===== src/rtl/tdm_demux8.sv =====
// -----------------------------------------------------------------------------
// tdm_demux8 - time-division demultiplexing receiver for the 8-to-1 serial
// mux path. One serial bit is sampled per enabled clock and assigned to the
// slot given by an internal slot counter that a frame-sync strobe aligns.
// The reassembled word is presented on Q with a one-cycle VALID pulse.
//
// Optional feature macro: TDM_DEMUX8_PARITY_EN
//   defined   : 9-slot frame, slot 8 carries even parity over slots 0..7,
//               SLOT is 4 bits, PERR pulses on a parity mismatch.
//   undefined : 8-slot frame, SLOT is 3 bits, PERR is constant 0.
//
// Parameters
//   LSB_FIRST  1: slot k -> Q[k]; 0: slot k -> Q[7-k]
// Ports
//   clk    in   system clock, rising edge
//   RSTb   in   synchronous active-low reset
//   ENb    in   active-low sample enable; high stalls and holds all state
//   SYNC   in   frame start, marks the current Y bit as slot 0
//   Y      in   serial data bit
//   Q      out  last complete word
//   VALID  out  one-cycle pulse when Q loads a new word
//   SLOT   out  index of the next slot to be sampled
//   ERR    out  one-cycle pulse on a frame-alignment error
//   PERR   out  one-cycle parity-error pulse (0 without parity)
//   FCNT   out  good-frame count, wrapping
// -----------------------------------------------------------------------------
module tdm_demux8 #(
   parameter bit LSB_FIRST = 1'b1
) (
   input  logic       clk,
   input  logic       RSTb,
   input  logic       ENb,
   input  logic       SYNC,
   input  logic       Y,
   output logic [7:0] Q,
   output logic       VALID,
`ifdef TDM_DEMUX8_PARITY_EN
   output logic [3:0] SLOT,
`else
   output logic [2:0] SLOT,
`endif
   output logic       ERR,
   output logic       PERR,
   output logic [7:0] FCNT
);

`ifdef TDM_DEMUX8_PARITY_EN
   localparam int SW  = 4;
   localparam int NSH = 8;   // shadow holds slots 0..7, parity arrives in slot 8
   localparam logic [SW-1:0]  SLOT_ZERO = 4'd0;
   localparam logic [SW-1:0]  SLOT_ONE  = 4'd1;
   localparam logic [SW-1:0]  LAST_SLOT = 4'd8;
   localparam logic [NSH-1:0] SH_ZERO   = 8'h00;
`else
   localparam int SW  = 3;
   localparam int NSH = 7;   // shadow holds slots 0..6, slot 7 comes straight from Y
   localparam logic [SW-1:0]  SLOT_ZERO = 3'd0;
   localparam logic [SW-1:0]  SLOT_ONE  = 3'd1;
   localparam logic [SW-1:0]  LAST_SLOT = 3'd7;
   localparam logic [NSH-1:0] SH_ZERO   = 7'h00;
`endif

   typedef enum logic {HUNT = 1'b0, RUN = 1'b1} state_t;

   state_t         state_r, state_n;
   logic [SW-1:0]  slot_r, slot_n;
   logic [NSH-1:0] shadow_r, shadow_n;
   logic [7:0]     q_r, q_n;
   logic [7:0]     fcnt_r, fcnt_n;
   logic           valid_r, valid_n;
   logic           err_r, err_n;
   logic [7:0]     word_s;
`ifdef TDM_DEMUX8_PARITY_EN
   logic           perr_r, perr_n;
`endif

   function automatic logic [7:0] bit_rev(input logic [7:0] d);
      logic [7:0] r;
      for (int i = 0; i < 8; i++) begin
         r[i] = d[7-i];
      end
      return r;
   endfunction

   // Even parity: the parity bit equals the XOR of the data bits.
   function automatic logic even_par(input logic [7:0] d);
      return ^d;
   endfunction

   // Next-state, slot sequencing, shadow capture and word assembly.
   always_comb begin
      state_n  = state_r;
      slot_n   = slot_r;
      shadow_n = shadow_r;
      q_n      = q_r;
      fcnt_n   = fcnt_r;
      valid_n  = 1'b0;
      err_n    = 1'b0;
      word_s   = 8'h00;
`ifdef TDM_DEMUX8_PARITY_EN
      perr_n   = 1'b0;
`endif
      if (!ENb) begin
         case (state_r)
            HUNT: begin
               if (SYNC) begin
                  shadow_n[0] = Y;
                  slot_n      = SLOT_ONE;
                  state_n     = RUN;
               end else begin
                  state_n = HUNT;
               end
            end
            RUN: begin
               if (SYNC) begin
                  // Re-sync inside a frame: drop the partial word and restart.
                  err_n       = 1'b1;
                  shadow_n[0] = Y;
                  slot_n      = SLOT_ONE;
                  state_n     = RUN;
               end else if (slot_r == LAST_SLOT) begin
`ifdef TDM_DEMUX8_PARITY_EN
                  word_s = shadow_r;
                  if (Y == even_par(word_s)) begin
                     q_n     = LSB_FIRST ? word_s : bit_rev(word_s);
                     valid_n = 1'b1;
                     fcnt_n  = fcnt_r + 8'd1;
                  end else begin
                     perr_n = 1'b1;
                  end
`else
                  word_s  = {Y, shadow_r};
                  q_n     = LSB_FIRST ? word_s : bit_rev(word_s);
                  valid_n = 1'b1;
                  fcnt_n  = fcnt_r + 8'd1;
`endif
                  slot_n  = SLOT_ZERO;
                  state_n = HUNT;
               end else begin
                  for (int i = 0; i < NSH; i++) begin
                     shadow_n[i] = (slot_r == i[SW-1:0]) ? Y : shadow_r[i];
                  end
                  slot_n = slot_r + SLOT_ONE;
               end
            end
            default: begin
               state_n = HUNT;
               slot_n  = SLOT_ZERO;
            end
         endcase
      end else begin
         state_n = state_r;
      end
   end

   // State and output registers with synchronous active-low reset.
   always_ff @(posedge clk) begin
      if (!RSTb) begin
         state_r  <= HUNT;
         slot_r   <= SLOT_ZERO;
         shadow_r <= SH_ZERO;
         q_r      <= 8'h00;
         fcnt_r   <= 8'h00;
         valid_r  <= 1'b0;
         err_r    <= 1'b0;
`ifdef TDM_DEMUX8_PARITY_EN
         perr_r   <= 1'b0;
`endif
      end else begin
         state_r  <= state_n;
         slot_r   <= slot_n;
         shadow_r <= shadow_n;
         q_r      <= q_n;
         fcnt_r   <= fcnt_n;
         valid_r  <= valid_n;
         err_r    <= err_n;
`ifdef TDM_DEMUX8_PARITY_EN
         perr_r   <= perr_n;
`endif
      end
   end

   assign Q     = q_r;
   assign VALID = valid_r;
   assign SLOT  = slot_r;
   assign ERR   = err_r;
   assign FCNT  = fcnt_r;
`ifdef TDM_DEMUX8_PARITY_EN
   assign PERR  = perr_r;
`else
   assign PERR  = 1'b0;
`endif

endmodule


===== config.mk =====
export PLATFORM = asap7
export DESIGN_NAME = tdm_demux8
export DESIGN_NICKNAME = d
export VERILOG_FILES = /design/src/rtl/tdm_demux8.sv
export SDC_FILE = /design/constraint.sdc
export NUM_CORES = 1
export LEC_CHECK = 0
export BUFFER_PORTS_ARGS = -buffer_cell BUFx4_ASAP7_75t_R
export CORE_MARGIN = 2
export CORE_UTILIZATION = 46
export CORNER = BC
export CTS_CLUSTER_DIAMETER = 8
export DETAILED_ROUTE_END_ITERATION = 10
export GPL_ROUTABILITY_DRIVEN = 0
export GPL_TIMING_DRIVEN = 0
export PLACE_DENSITY = 0.69
export SLEW_MARGIN = 25
export SYNTH_ARGS = -nofsm -noshare
export SYNTH_HDL_FRONTEND = slang
export SYNTH_SLANG_ARGS = --single-unit

===== constraint.sdc =====
# times in ps, capacitances in fF
create_clock -name clk -period 340 [get_ports clk]
set_clock_uncertainty 20 [all_clocks]
set_input_delay 68 -clock clk [delete_from_list [all_inputs] [get_ports clk]]
set_output_delay 68 -clock clk [all_outputs]
set_load 5 [all_outputs]

### After elaboration in Yosys (flattened, before gate mapping)

Cells that the tools add are included.
W data, S select, Z words.

| word-level totals | value |
|---|---|
| register bits after elaboration | 29 |
| input port bits | 5 |
| logic and storage cells | 56 |

| operators by class | value |
|---|---|
| add/subtract/negate cells | 2 |
| eq/ne operators | 10 |
| mux-type cells | 14 |
| bitwise operators | 5 |
| reductions and logical operators | 12 |

Operators by type and width:

| cell | count |
|---|---|
| $reduce_and A5 Y1 | 6 |
| $eq A3 B3 Y1 const B | 4 |
| $mux W3 | 3 |
| $add A8 B1 Y8 const B | 1 |
| $mux W1 | 8 |
| $reduce_and A4 Y1 | 2 |
| $eq A3 B2 Y1 const B | 2 |
| $pmux W3 S2 | 1 |
| $not A1 Y1 | 5 |
| $pmux W1 S2 | 2 |
| $reduce_or A4 Y1 | 1 |
| $add A3 B1 Y3 const B | 1 |
| $eq A3 B1 Y1 const B | 1 |
| $logic_not A3 Y1 | 1 |
| $ne A3 B2 Y1 const B | 1 |
| $ne A3 B3 Y1 const B | 1 |
| $reduce_or A3 Y1 | 1 |
| $ne A2 B2 Y1 const B | 1 |
| $reduce_and A2 Y1 | 1 |

### Longest topological paths before layout

Gate-level depths: netlist of the first run.

| depth | value |
|---|---|
| word-level depth | 5 |
| mapped depth | 7 |
| mapped depth without buffers | 4 |

### Least setup slack after synthesis of the first run

Ideal clock, no wire load.

| timing path | value |
|---|---|
| kind | input port to flip-flop |
| start point | input ENb |
| end point | register fcnt_r[1] (netlist: FCNT[1]) |
| library setup time | 15.3 ps |
| data arrival time | 209.7 ps |
| slack | 95.0 ps |
| stages | 7 |
| path through | BUFx2 OR5x1 OR2x2 BUFx6f BUFx4f OAI21x1 AND3x1 |

| on the way | value |
|---|---|
| longest elaborated chain between the ends | 2 |

RTL lines:

| what | line | text |
|---|---|---|
| start: declaration | 32 | `input logic ENb,` |
| $not A1 Y1 (no line) | - |  |
| $reduce_and A4 Y1 (no line) | - |  |
| end signal: assignment | 174 | `fcnt_r <= fcnt_n;` |
| end: declaration | 69 | `logic [7:0] fcnt_r, fcnt_n;` |

No other way between the ends.
A chain may end at the register's enable or synchronous reset.

### Final worst setup path of the first run

| timing path | value |
|---|---|
| start point | register slot_r[2] (netlist: SLOT[2]) |
| end point | output SLOT[2] |

RTL lines:

| what | line | text |
|---|---|---|
| start: declaration | 66 | `logic [SW-1:0] slot_r, slot_n;` |
| start signal: assignment | 171 | `slot_r <= slot_n;` |
| end: declaration | 40 | `output logic [2:0] SLOT,` |

No word-level cell between the ends.

==> results of run 1 <==
==> worst min-delay path by stage <==
| stage | end | slack [ps] | depth (start not counted) |
|---|---|---|---|
| after floorplan | FCNT[3]$_SDFFE_PN0P_ | 26 | 1 |
| after global placement | FCNT[3]$_SDFFE_PN0P_ | 27 | 1 |
| after detailed placement | FCNT[3]$_SDFFE_PN0P_ | 29 | 1 |
| after CTS | ERR$_SDFF_PP0_ | 24 | 2 |
| after global routing | ERR$_SDFF_PP0_ | 23 | 2 |
| final | ERR$_SDFF_PP0_ | 24 | 2 |
==> area by class of cell <==
cell class / instances / area [sq um]
plain buffers: 12 / 1.12
clock buffers: 7 / 0.554
fillers: 235 / 16.3
inverters: 32 / 1.40
multi-input cells: 83 / 8.47
flip-flops and latches: 29 / 8.46
well taps: 46 / 1.34
tie cells: 1 / 0.0437
repair buffers: 22 / 2.25
==> kinds of logic after synthesis <==
kind of cell	count (synthesis)	synth area share
buf+inv	44	0.129
other cells	1	0.00224
flops	29	0.434
compound gates	33	0.189
xor+xnor	1	0.00823
simple gates	49	0.237
==> registers in the layout (all words and copies together) (netlist names) <==
register,cells
Q,8
VALID,1
SLOT,3
shadow_r,7
state_r,1
FCNT,8
ERR,1
==> cell usage after synthesis, types with 2 or more instances <==
cell,instances
INVx1,32
DFFHQNx1,29
NAND2x1,16
OA211x2,16
OR4x1,8
BUFx2,7
OAI21x1,6
OR3x1,6
AND2x2,5
AO21x1,5
AND3x1,3
AOI21x1,3
NOR2x1,3
AND4x1,2
BUFx4f,2
BUFx6f,2
OR5x1,2
==> metal layers <==
layer,track usage,share of wire
M6,0,0
M5,0.0157,0.037
M4,0.0211,0.080
M7,0,0
M3,0.0822,0.47
M2,0.0859,0.40
==> power breakdown <==
part | leakage [nW] | switching, mW | internal (mW)
Combinational | 10.0 | 0.00997 | 0.00694
Sequential | 4.77 | 0.000705 | 0.129
Clock | 0.348 | 0.0425 | 0.0306
==> key figures, run 1 <==
Worst setup path
  • CP peak stage delay: approximately 37 ps
  • Reg2Reg Depth: 7
  • CP delay by family, top: buffers and inverters
  • Worst r2r src: SLOT[1]$_SDFFE_PN0P_
  • Reg2reg end: FCNT[1]$_SDFFE_PN0P_
  • Req. time, crit path: 252 ps
  • CP Data Arrival Time: around 150 ps
  • CP max stage cell: DFFHQNx1
  • Crit. End Element: output port
  • CP max FO: 10
  • Crit path launch: SLOT[2]$_SDFFE_PN0P_
  • FF-to-FF setup slack: between 100 and 150 ps
  • Crit start category: flip-flop
  • Levels on crit path: 3
  • Crit-path cells: BUFx2, INVx1, BUFx4
  • Critical path class: reg -> out
  • CP bufs+invs: 3
  • Worst setup path end: SLOT[2]

Timing
  • Post-layout worst setup margin: 103 ps
  • Post-layout minimum cycle time: 237 ps
  • Max Fclk: 4220 MHz
  • Fin. max-slew vios: 0
  • Hold_ws: 24.1 ps
  • Worst slew margin: 0.870
  • RSZ-0062 raised after global routing: no
  • Final period utilization: 0.696
  • Final hold vios: 0
  • Setup TNS: 0 ps
  • Final setup fails: 0
  • Worst-Margin Slew: 41.6 ps

Global routing
  • Wire length of the first global-routing pass: just over 600 microns
  • Number of global-route vias before repair: 1335
  • Overflow left after global routing: 0
  • Largest net degree at the start of global routing: 11
  • Global Route Usage Sum: 0.0420

Final layout
  • Util after Layout: 0.592
  • Nets@finish: 191
  • Most frequent cells in the layout: 32 x INVx1, 29 x DFFHQNx1, 22 x BUFx4
  • Antenna cells: 0
  • Synth-to-Final Area Change: 21.2%
  • Ratio of cells with drive above 1 in the final layout: 0.366
  • Final Cell Area: 23.6 sq um
  • Layout Cells excl Fill: around 230
  • Leading cell type in the layout, fill and taps excluded: INVx1

Hold path
  • Worst hold start: SYNC
  • Hold WC Path Type: in -> reg

Route
  • Initial DRC Count: 74
  • Total wire length: 352 microns
  • M3 wire len: 167 microns
  • M2 WL: 142 microns
  • Avg Vias per Cell: 5.77
  • DRC Markers: 0
  • Routed len/inst: approximately 1.5 microns
  • DRT antenna net count: 0
  • First-pass detailed-route iteration total: 4
  • Via count: 1338
  • M4 Wirelength: 28 microns

Power
  • VDD IR-drop max: 2630 uV
  • P_leak: around 15 nW
  • PwrDens: 9310 nW/um^2
  • Final Total Pwr: around 0.22 mW

Die
  • Core Footprint: 39.9 sq um
  • Full die area: around 110 sq um
  • DIE HEIGHT: between 10 and 15 microns
  • I/O pins: 27
  • Core Rows: 23
  • Initial Util: 0.488
  • Die X-Extent: approximately 11 microns

Logic synthesis
  • Post-Syn Area: 19.5 sq um
  • Post-synth top area cell: DFFHQNx1
  • Synthesized instance count: 157
  • Yosys reg bits: 29
  • Fraction of synthesis flops using an asynchronous set or reset pin: 0
  • Top cells by area, synth: DFFHQNx1 43%, OA211x2 9.6%, INVx1 7.2%, NAND2x1 7.2%, OR4x1 4.2%
  • Sequential area share after synthesis: 0.434
  • Synth Warn #: 1
  • Ys flop type: DFFHQNx1
  • Top-area cell type share of the netlist area: 0.434
  • Synth Area per Inst: between 0.1 and 0.15 sq um
  • Cell variety after synth: 27
  • Syn_nets: roughly 160

Placement
  • Placed Area: ~23 sq um
  • HPWL Detailed: 274 microns
  • IO Port Bufs: 22
  • Placed Instances: between 200 and 250
  • DP Worst Slack: around 84 ps

Status
  • Status: complete, no violations

Clocking
  • Postcts setup bufs: 0
  • Clock buffer depth: 2
  • Post-cts sizing count: 0
  • Clk sinks: 29
  • Inserted Clock Buffers: 5
  • Clock Tree Root: BUFx2
  • Hold_buf cts: 0
  • Worst skew pair latency: 36 ps
  • Reg clk slew, reported paths: 20 ps
  • CTS H-Tree Depth: 2
  • CTS tree: done

Flow run
  • Count of max-cap constraint violations: 0
No activity file was read; power rests on OpenSTA's default activity.
==> run 2: changes to the inputs <==
- PLACE_DENSITY: 0.69 -> 0.72
- clock period: 340 -> 201 ps (I/O delays scaled with it)
==> run 2 against run 1 <==
Non-clock buffer count rose by 12. Cell count rose by 5.6%. First-iteration DRC count fell by 43%. The run now ends with negative setup slack unresolved. Via count rose by 6.5%.
==> key figures, run 2 (synthesis results as in run 1) <==
Clocking
  • Clk sinks: 29 (unchanged)
  • CTS tree: done
  • Clock Tree Root: BUFx2
  • Worst skew pair latency: 35 ps (about the same)
  • Clock buffer depth: 2 (unchanged)
  • CTS H-Tree Depth: 2 (unchanged)
  • Reg clk slew, reported paths: 19 ps (-2 ps)
  • Inserted Clock Buffers: 5 (unchanged)

Timing
  • Worst-Margin Slew: 40.6 ps (-0.958 ps)
  • RSZ-0062 raised after global routing: yes
  • Final period utilization: 1.03
  • Post-layout minimum cycle time: just over 200 ps
  • Worst slew margin: 0.873 (+0.00299)
  • Final setup fails: 11 (+11)
  • Final hold vios: 0 (unchanged)
  • Hold_ws: 2.94 ps (-21.2 ps)
  • Max Fclk: 4820 MHz
  • Post-layout worst setup margin: -6.42 ps (-110 ps)
  • Fin. max-slew vios: 0 (unchanged)

Route
  • Total wire length: 370 microns (+5.1%)
  • M3 wire len: 189 microns (+13%)
  • M4 Wirelength: 29 microns (+3.6%)
  • Top Layer Used: M5
  • First-pass detailed-route iteration total: 3 (-1)
  • M2 WL: 140 microns (-1.4%)
  • Avg Vias per Cell: 5.82 (+0.85%)
  • Routed len/inst: 1.51 microns (-0.46%)
  • DRC Markers: 0 (unchanged)
  • Initial DRC Count: 42 (-43%)
  • DRT antenna net count: 0 (unchanged)
  • Via count: 1425 (+6.5%)

Final layout
  • Nets@finish: 203 (+6.3%)
  • Leading cell type in the layout, fill and taps excluded: INVx1
  • Final Cell Area: 25.4 sq um (+7.5%)
  • Ratio of cells with drive above 1 in the final layout: 0.417 (+0.0515)
  • Synth-to-Final Area Change: 30.3%
  • Util after Layout: 0.636 (+0.0442)
  • Most frequent cells in the layout: 30 x INVx1, 29 x DFFHQNx1, 23 x BUFx4
  • Antenna cells: 0 (unchanged)

Global routing
  • Overflow left after global routing: 0 (unchanged)
  • Wire length of the first global-routing pass: 612 microns (+0.49%)
  • Number of global-route vias before repair: 1370 (+2.6%)
  • Largest net degree at the start of global routing: 11 (unchanged)
  • Global Route Usage Sum: 0.0424 (+0.000369)

Die
  • Initial Util: 0.488 (unchanged)
  • DIE HEIGHT: 10.5 microns (unchanged)
  • Core Footprint: 39.9 sq um (unchanged)
  • Die X-Extent: 10.5 microns (unchanged)
  • Full die area: 110 sq um (unchanged)
  • I/O pins: 27 (unchanged)
  • Core Rows: 23 (unchanged)

Worst setup path
  • Crit start category: flip-flop
  • CP Data Arrival Time: 222 ps (+73 ps)
  • Crit. End Element: flip-flop
  • Req. time, crit path: 216 ps (-36 ps)
  • Reg2Reg Depth: 5 (-2)
  • Critical path class: reg -> reg
  • CP max FO: 7 (-3)

Hold path
  • Hold WC Path Type: in -> reg
  • Hold path cells: 3 (+1)

Power
  • PwrDens: 14800 nW/um^2 (+59%)
  • VDD IR-drop max: 5020 uV (+91%)
  • P_leak: 18.2 nW (+20%)

Placement
  • HPWL Detailed: 274 microns (+0.29%)
  • DP Worst Slack: -18.7 ps (-103 ps)
  • IO Port Bufs: 22 (unchanged)
  • Placed Area: 23.4 sq um (+1.5%)

Status
  • Violated checks: negative setup slack
  • Status: finished, violations left

Flow run
  • Count of max-cap constraint violations: 0 (unchanged)
==> run 2: cell count changes in the layout (fill, tap and decap cells not counted), sizes merged <==
cell	delta
BUF	+13
==> run 2: path summary, 6_finish.rpt <==
check | from | end | slack [ps]
setup / recovery | SLOT[0]$_SDFFE_PN0P_ | FCNT[7]$_SDFFE_PN0P_ | -6
hold / removal | RSTb | FCNT[3]$_SDFFE_PN0P_ | 3
setup reg to reg | SLOT[0]$_SDFFE_PN0P_ | FCNT[7]$_SDFFE_PN0P_ | -6
hold reg to reg | FCNT[3]$_SDFFE_PN0P_ | FCNT[3]$_SDFFE_PN0P_ | 27
==> run 2: layout make-up <==
type                    count  area [sq um]
plain buffers              12          1.62
clock buffers               8         0.583
fillers                   239          14.5
inverters                  32          1.43
multi-input cells          83          8.47
flip-flops and latches     29          8.46
well taps                  46          1.34
tie cells                   1        0.0437
repair buffers             34          3.46
==> run 2: worst max-delay path, cell delays in order, from the launching register on <==
cell	delay [ps]
DFFHQNx1	37
BUFx3	18
OR5x1	42
OR5x2	46
OR3x1	25
AO21x2	18
==> run 2: metrics by stage <==
stage               instances  power [mW]  setup TNS, ps
floorplan                 157       0.254          -35.3
global placement          225       0.259           -128
detailed placement        225       0.259           -139
CTS                       242       0.378          -87.6
global route              245       0.386          -62.3
finish                    245       0.377          -26.3
==> run 2: repair_timing <==
action                     4_1_cts  5_1_grt
setup endpoints to repair       14       19
resized for setup                7        2
setup buffers                    6        3
pin swaps                       12        3
hold buffers                     2        0
hold endpoints to repair         2        0
cloned                           1        0
==> run 2: power by group <==
part	leakage (nW)	internal [mW]	switching (mW)
sequential	4.77	0.219	0.00120
combinational	13.0	0.0163	0.0181
clock	0.348	0.0523	0.0703
total	18.2	0.287	0.0896
==> run 2: per-layer routing <==
layer  up-vias  track usage
M1         596            -
M2         740       0.0835
M3          68       0.0875
M4          21       0.0226
M5           0       0.0120
M6           0            0
M7           -            0
==> run 3: changes to the inputs <==
- CORE_ASPECT_RATIO: not set -> 0.6
- PLACE_DENSITY: 0.72 -> 0.69
- clock period: 201 -> 250 ps (I/O delays scaled with it)
==> run 3 against run 2 <==
The run now ends clean. Clock power down 19%. Non-clock buffer count decreased by 12. Register-to-register slack improved by 32 ps. Die area is 1.6% higher. Critical path depth unchanged. Maximum frequency fell by 7.4%. Core utilization shrank 5.9 points. Largest cell class unchanged.
==> key figures, run 3 (synthesis results as in run 1) <==
Worst setup path
  • CP max FO: 8 (+1)
  • CP Data Arrival Time: 238 ps (+16 ps)
  • FF-to-FF setup slack: 26 ps (+32 ps)
  • Critical path class: reg -> reg
  • Req. time, crit path: 264 ps (+48 ps)
  • Crit start category: flip-flop
  • Crit. End Element: flip-flop

Final layout
  • Most frequent cells in the layout: 32 x INVx1, 29 x DFFHQNx1, 22 x BUFx4
  • Ratio of cells with drive above 1 in the final layout: 0.366 (-0.0515)
  • Nets@finish: 191 (-5.9%)
  • Fillers: 223 (-6.7%)
  • Antenna cells: 0 (unchanged)
  • Footprint of the multi-input gates: 8.47 sq um (unchanged)
  • Area taken by flip-flops and latches: 8.46 sq um (unchanged)
  • Synth-to-Final Area Change: 19.7%
  • Leading cell type in the layout, fill and taps excluded: INVx1
  • Util after Layout: 0.578 (-0.0589)

Status
  • Status: complete, no violations

Clocking
  • CTS tree: done
  • Post-cts sizing count: 0 (-7)
  • Clk sinks: 29 (unchanged)
  • Postcts setup bufs: 0 (-6)
  • Clock buffer depth: 2 (unchanged)
  • Worst skew pair latency: 36 ps (about the same)
  • Reg clk slew, reported paths: 20 ps (about the same)
  • CTS H-Tree Depth: 2 (unchanged)
  • Hold_buf cts: 0 (-2)
  • Clock Tree Root: BUFx2
  • Inserted Clock Buffers: 5 (unchanged)

Die
  • Die X-Extent: 12.4 microns (+18%)
  • DIE HEIGHT: 9.04 microns (-14%)
  • Full die area: 112 sq um (+1.6%)
  • Initial Util: 0.482 (-0.00618)
  • I/O pins: 27 (unchanged)
  • Core Footprint: 40.4 sq um (+1.3%)
  • Core Rows: 18 (-22%)

Global routing
  • Number of global-route vias before repair: 1269 (-7.4%)
  • Largest net degree at the start of global routing: 11 (unchanged)
  • Wire length of the first global-routing pass: 597 microns (-2.5%)
  • Overflow left after global routing: 0 (unchanged)
  • Global Route Usage Sum: 0.0423 (-0.000100)

Route
  • DRT antenna net count: 0 (unchanged)
  • DRC Markers: 0 (unchanged)
  • First-pass detailed-route iteration total: 4 (+1)
  • Avg Vias per Cell: 6.22 (+6.9%)
  • Via count: 1380 (-3.2%)
  • Initial DRC Count: 49 (+17%)
  • Routed len/inst: 1.61 microns (+6.5%)
  • Total wire length: 357 microns (-3.5%)

Timing
  • Fin. max-slew vios: 0 (unchanged)
  • Setup TNS: 0 ps (+26.3 ps)
  • Worst slew margin: 0.872 (about the same)
  • Final period utilization: 0.896 (-0.136)
  • Final setup fails: 0 (-11)
  • RSZ-0062 raised after global routing: no
  • Worst-Margin Slew: 40.8 ps (+0.218 ps)
  • Max Fclk: 4470 MHz (-7.4%)
  • Post-layout minimum cycle time: 224 ps (+16.5 ps)
  • Final hold vios: 0 (unchanged)

Power
  • P_int: 0.227 mW (-21%)
  • Clock power frac: 0.333 (+0.008)
  • Combinational power share: 0.077 (-0.014)
  • Final Total Pwr: 0.300 mW (-21%)
  • Switching Fraction: 0.243 (+0.00540)
  • VDD IR-drop max: 2840 uV (-44%)
  • NetSw: 0.0728 mW (-19%)
  • PwrDens: 12800 nW/um^2 (-14%)
  • P_leak: 15.2 nW (-17%)
  • Flop pwr share: 0.590 (+0.006)

Hold path
  • Hold WC Path Type: in -> reg

Placement
  • HPWL Detailed: 279 microns (+1.7%)
  • IO Port Bufs: 22 (unchanged)

Flow run
  • Count of max-cap constraint violations: 0 (unchanged)
==> run 3: changes by cell type in the layout (fill, tap and decap cells not counted) <==
cell     change
BUFx4f       +3
INVx2        -2
BUFx6f       -3
BUFx2        -2
BUFx4        -1
BUFx3        -7
INVx1        +2
BUFx12f      -3
==> run 3: layout make-up <==
cell class / count / area share
inverter: 32 / 0.0600
sequential: 29 / 0.362
multi-input combinational: 83 / 0.363
buffer: 12 / 0.0481
tie: 1 / 0.00187
tap: 36 / 0.0450
timing repair buffer: 22 / 0.0962
clock buffer: 7 / 0.0237
==> run 3: stage by stage <==
stage,cells,setup WS (ps),area (sq um),hold slack [ps]
finish,222,26.0,23.3,6.03
global route,222,21.1,23.3,4.10
CTS,222,28.2,23.3,4.49
detailed placement,215,12.0,22.8,28.8
global placement,215,13.4,22.8,27.2
floorplan,157,23.0,19.5,25.6
==> run 3: routing by layer <==
metal,up-vias,track usage,part of all wire,wire [microns]
M7,-,0,0,0
M6,0,0,0,0
M5,0,0.0160,0.036,13
M4,20,0.0259,0.098,35
M3,71,0.0688,0.42,149
M2,718,0.0980,0.45,159
M1,571,-,-,-
==> run 3: power groups by stage <==
| stage | logic [mW] | registers, mW | clock network, mW |
|---|---|---|---|
| floorplan | 0.0188 | 0.184 | 0 |
| global placement | 0.0229 | 0.184 | 0 |
| detailed placement | 0.0231 | 0.184 | 0 |
| CTS | 0.0231 | 0.177 | 0.101 |
| global route | 0.0244 | 0.177 | 0.106 |
| finish | 0.0231 | 0.177 | 0.0998 |
==> run 3: worst paths after layout <==
| path | startpoint | to | cells past startpoint |
|---|---|---|---|
| setup / recovery | SLOT[1]$_SDFFE_PN0P_ | FCNT[7]$_SDFFE_PN0P_ | 5 |
| setup reg to reg | SLOT[1]$_SDFFE_PN0P_ | FCNT[7]$_SDFFE_PN0P_ | 5 |
| hold reg to reg | FCNT[3]$_SDFFE_PN0P_ | FCNT[3]$_SDFFE_PN0P_ | 1 |
| hold / removal | SYNC | ERR$_SDFF_PP0_ | 2 |
==> run 3: critical path, stage by stage (launching register included) <==
cell and delay (ps):
DFFHQNx1 39, BUFx4f 18, OR5x1 47, OR5x2 51, OR3x1 26, AO21x2 19
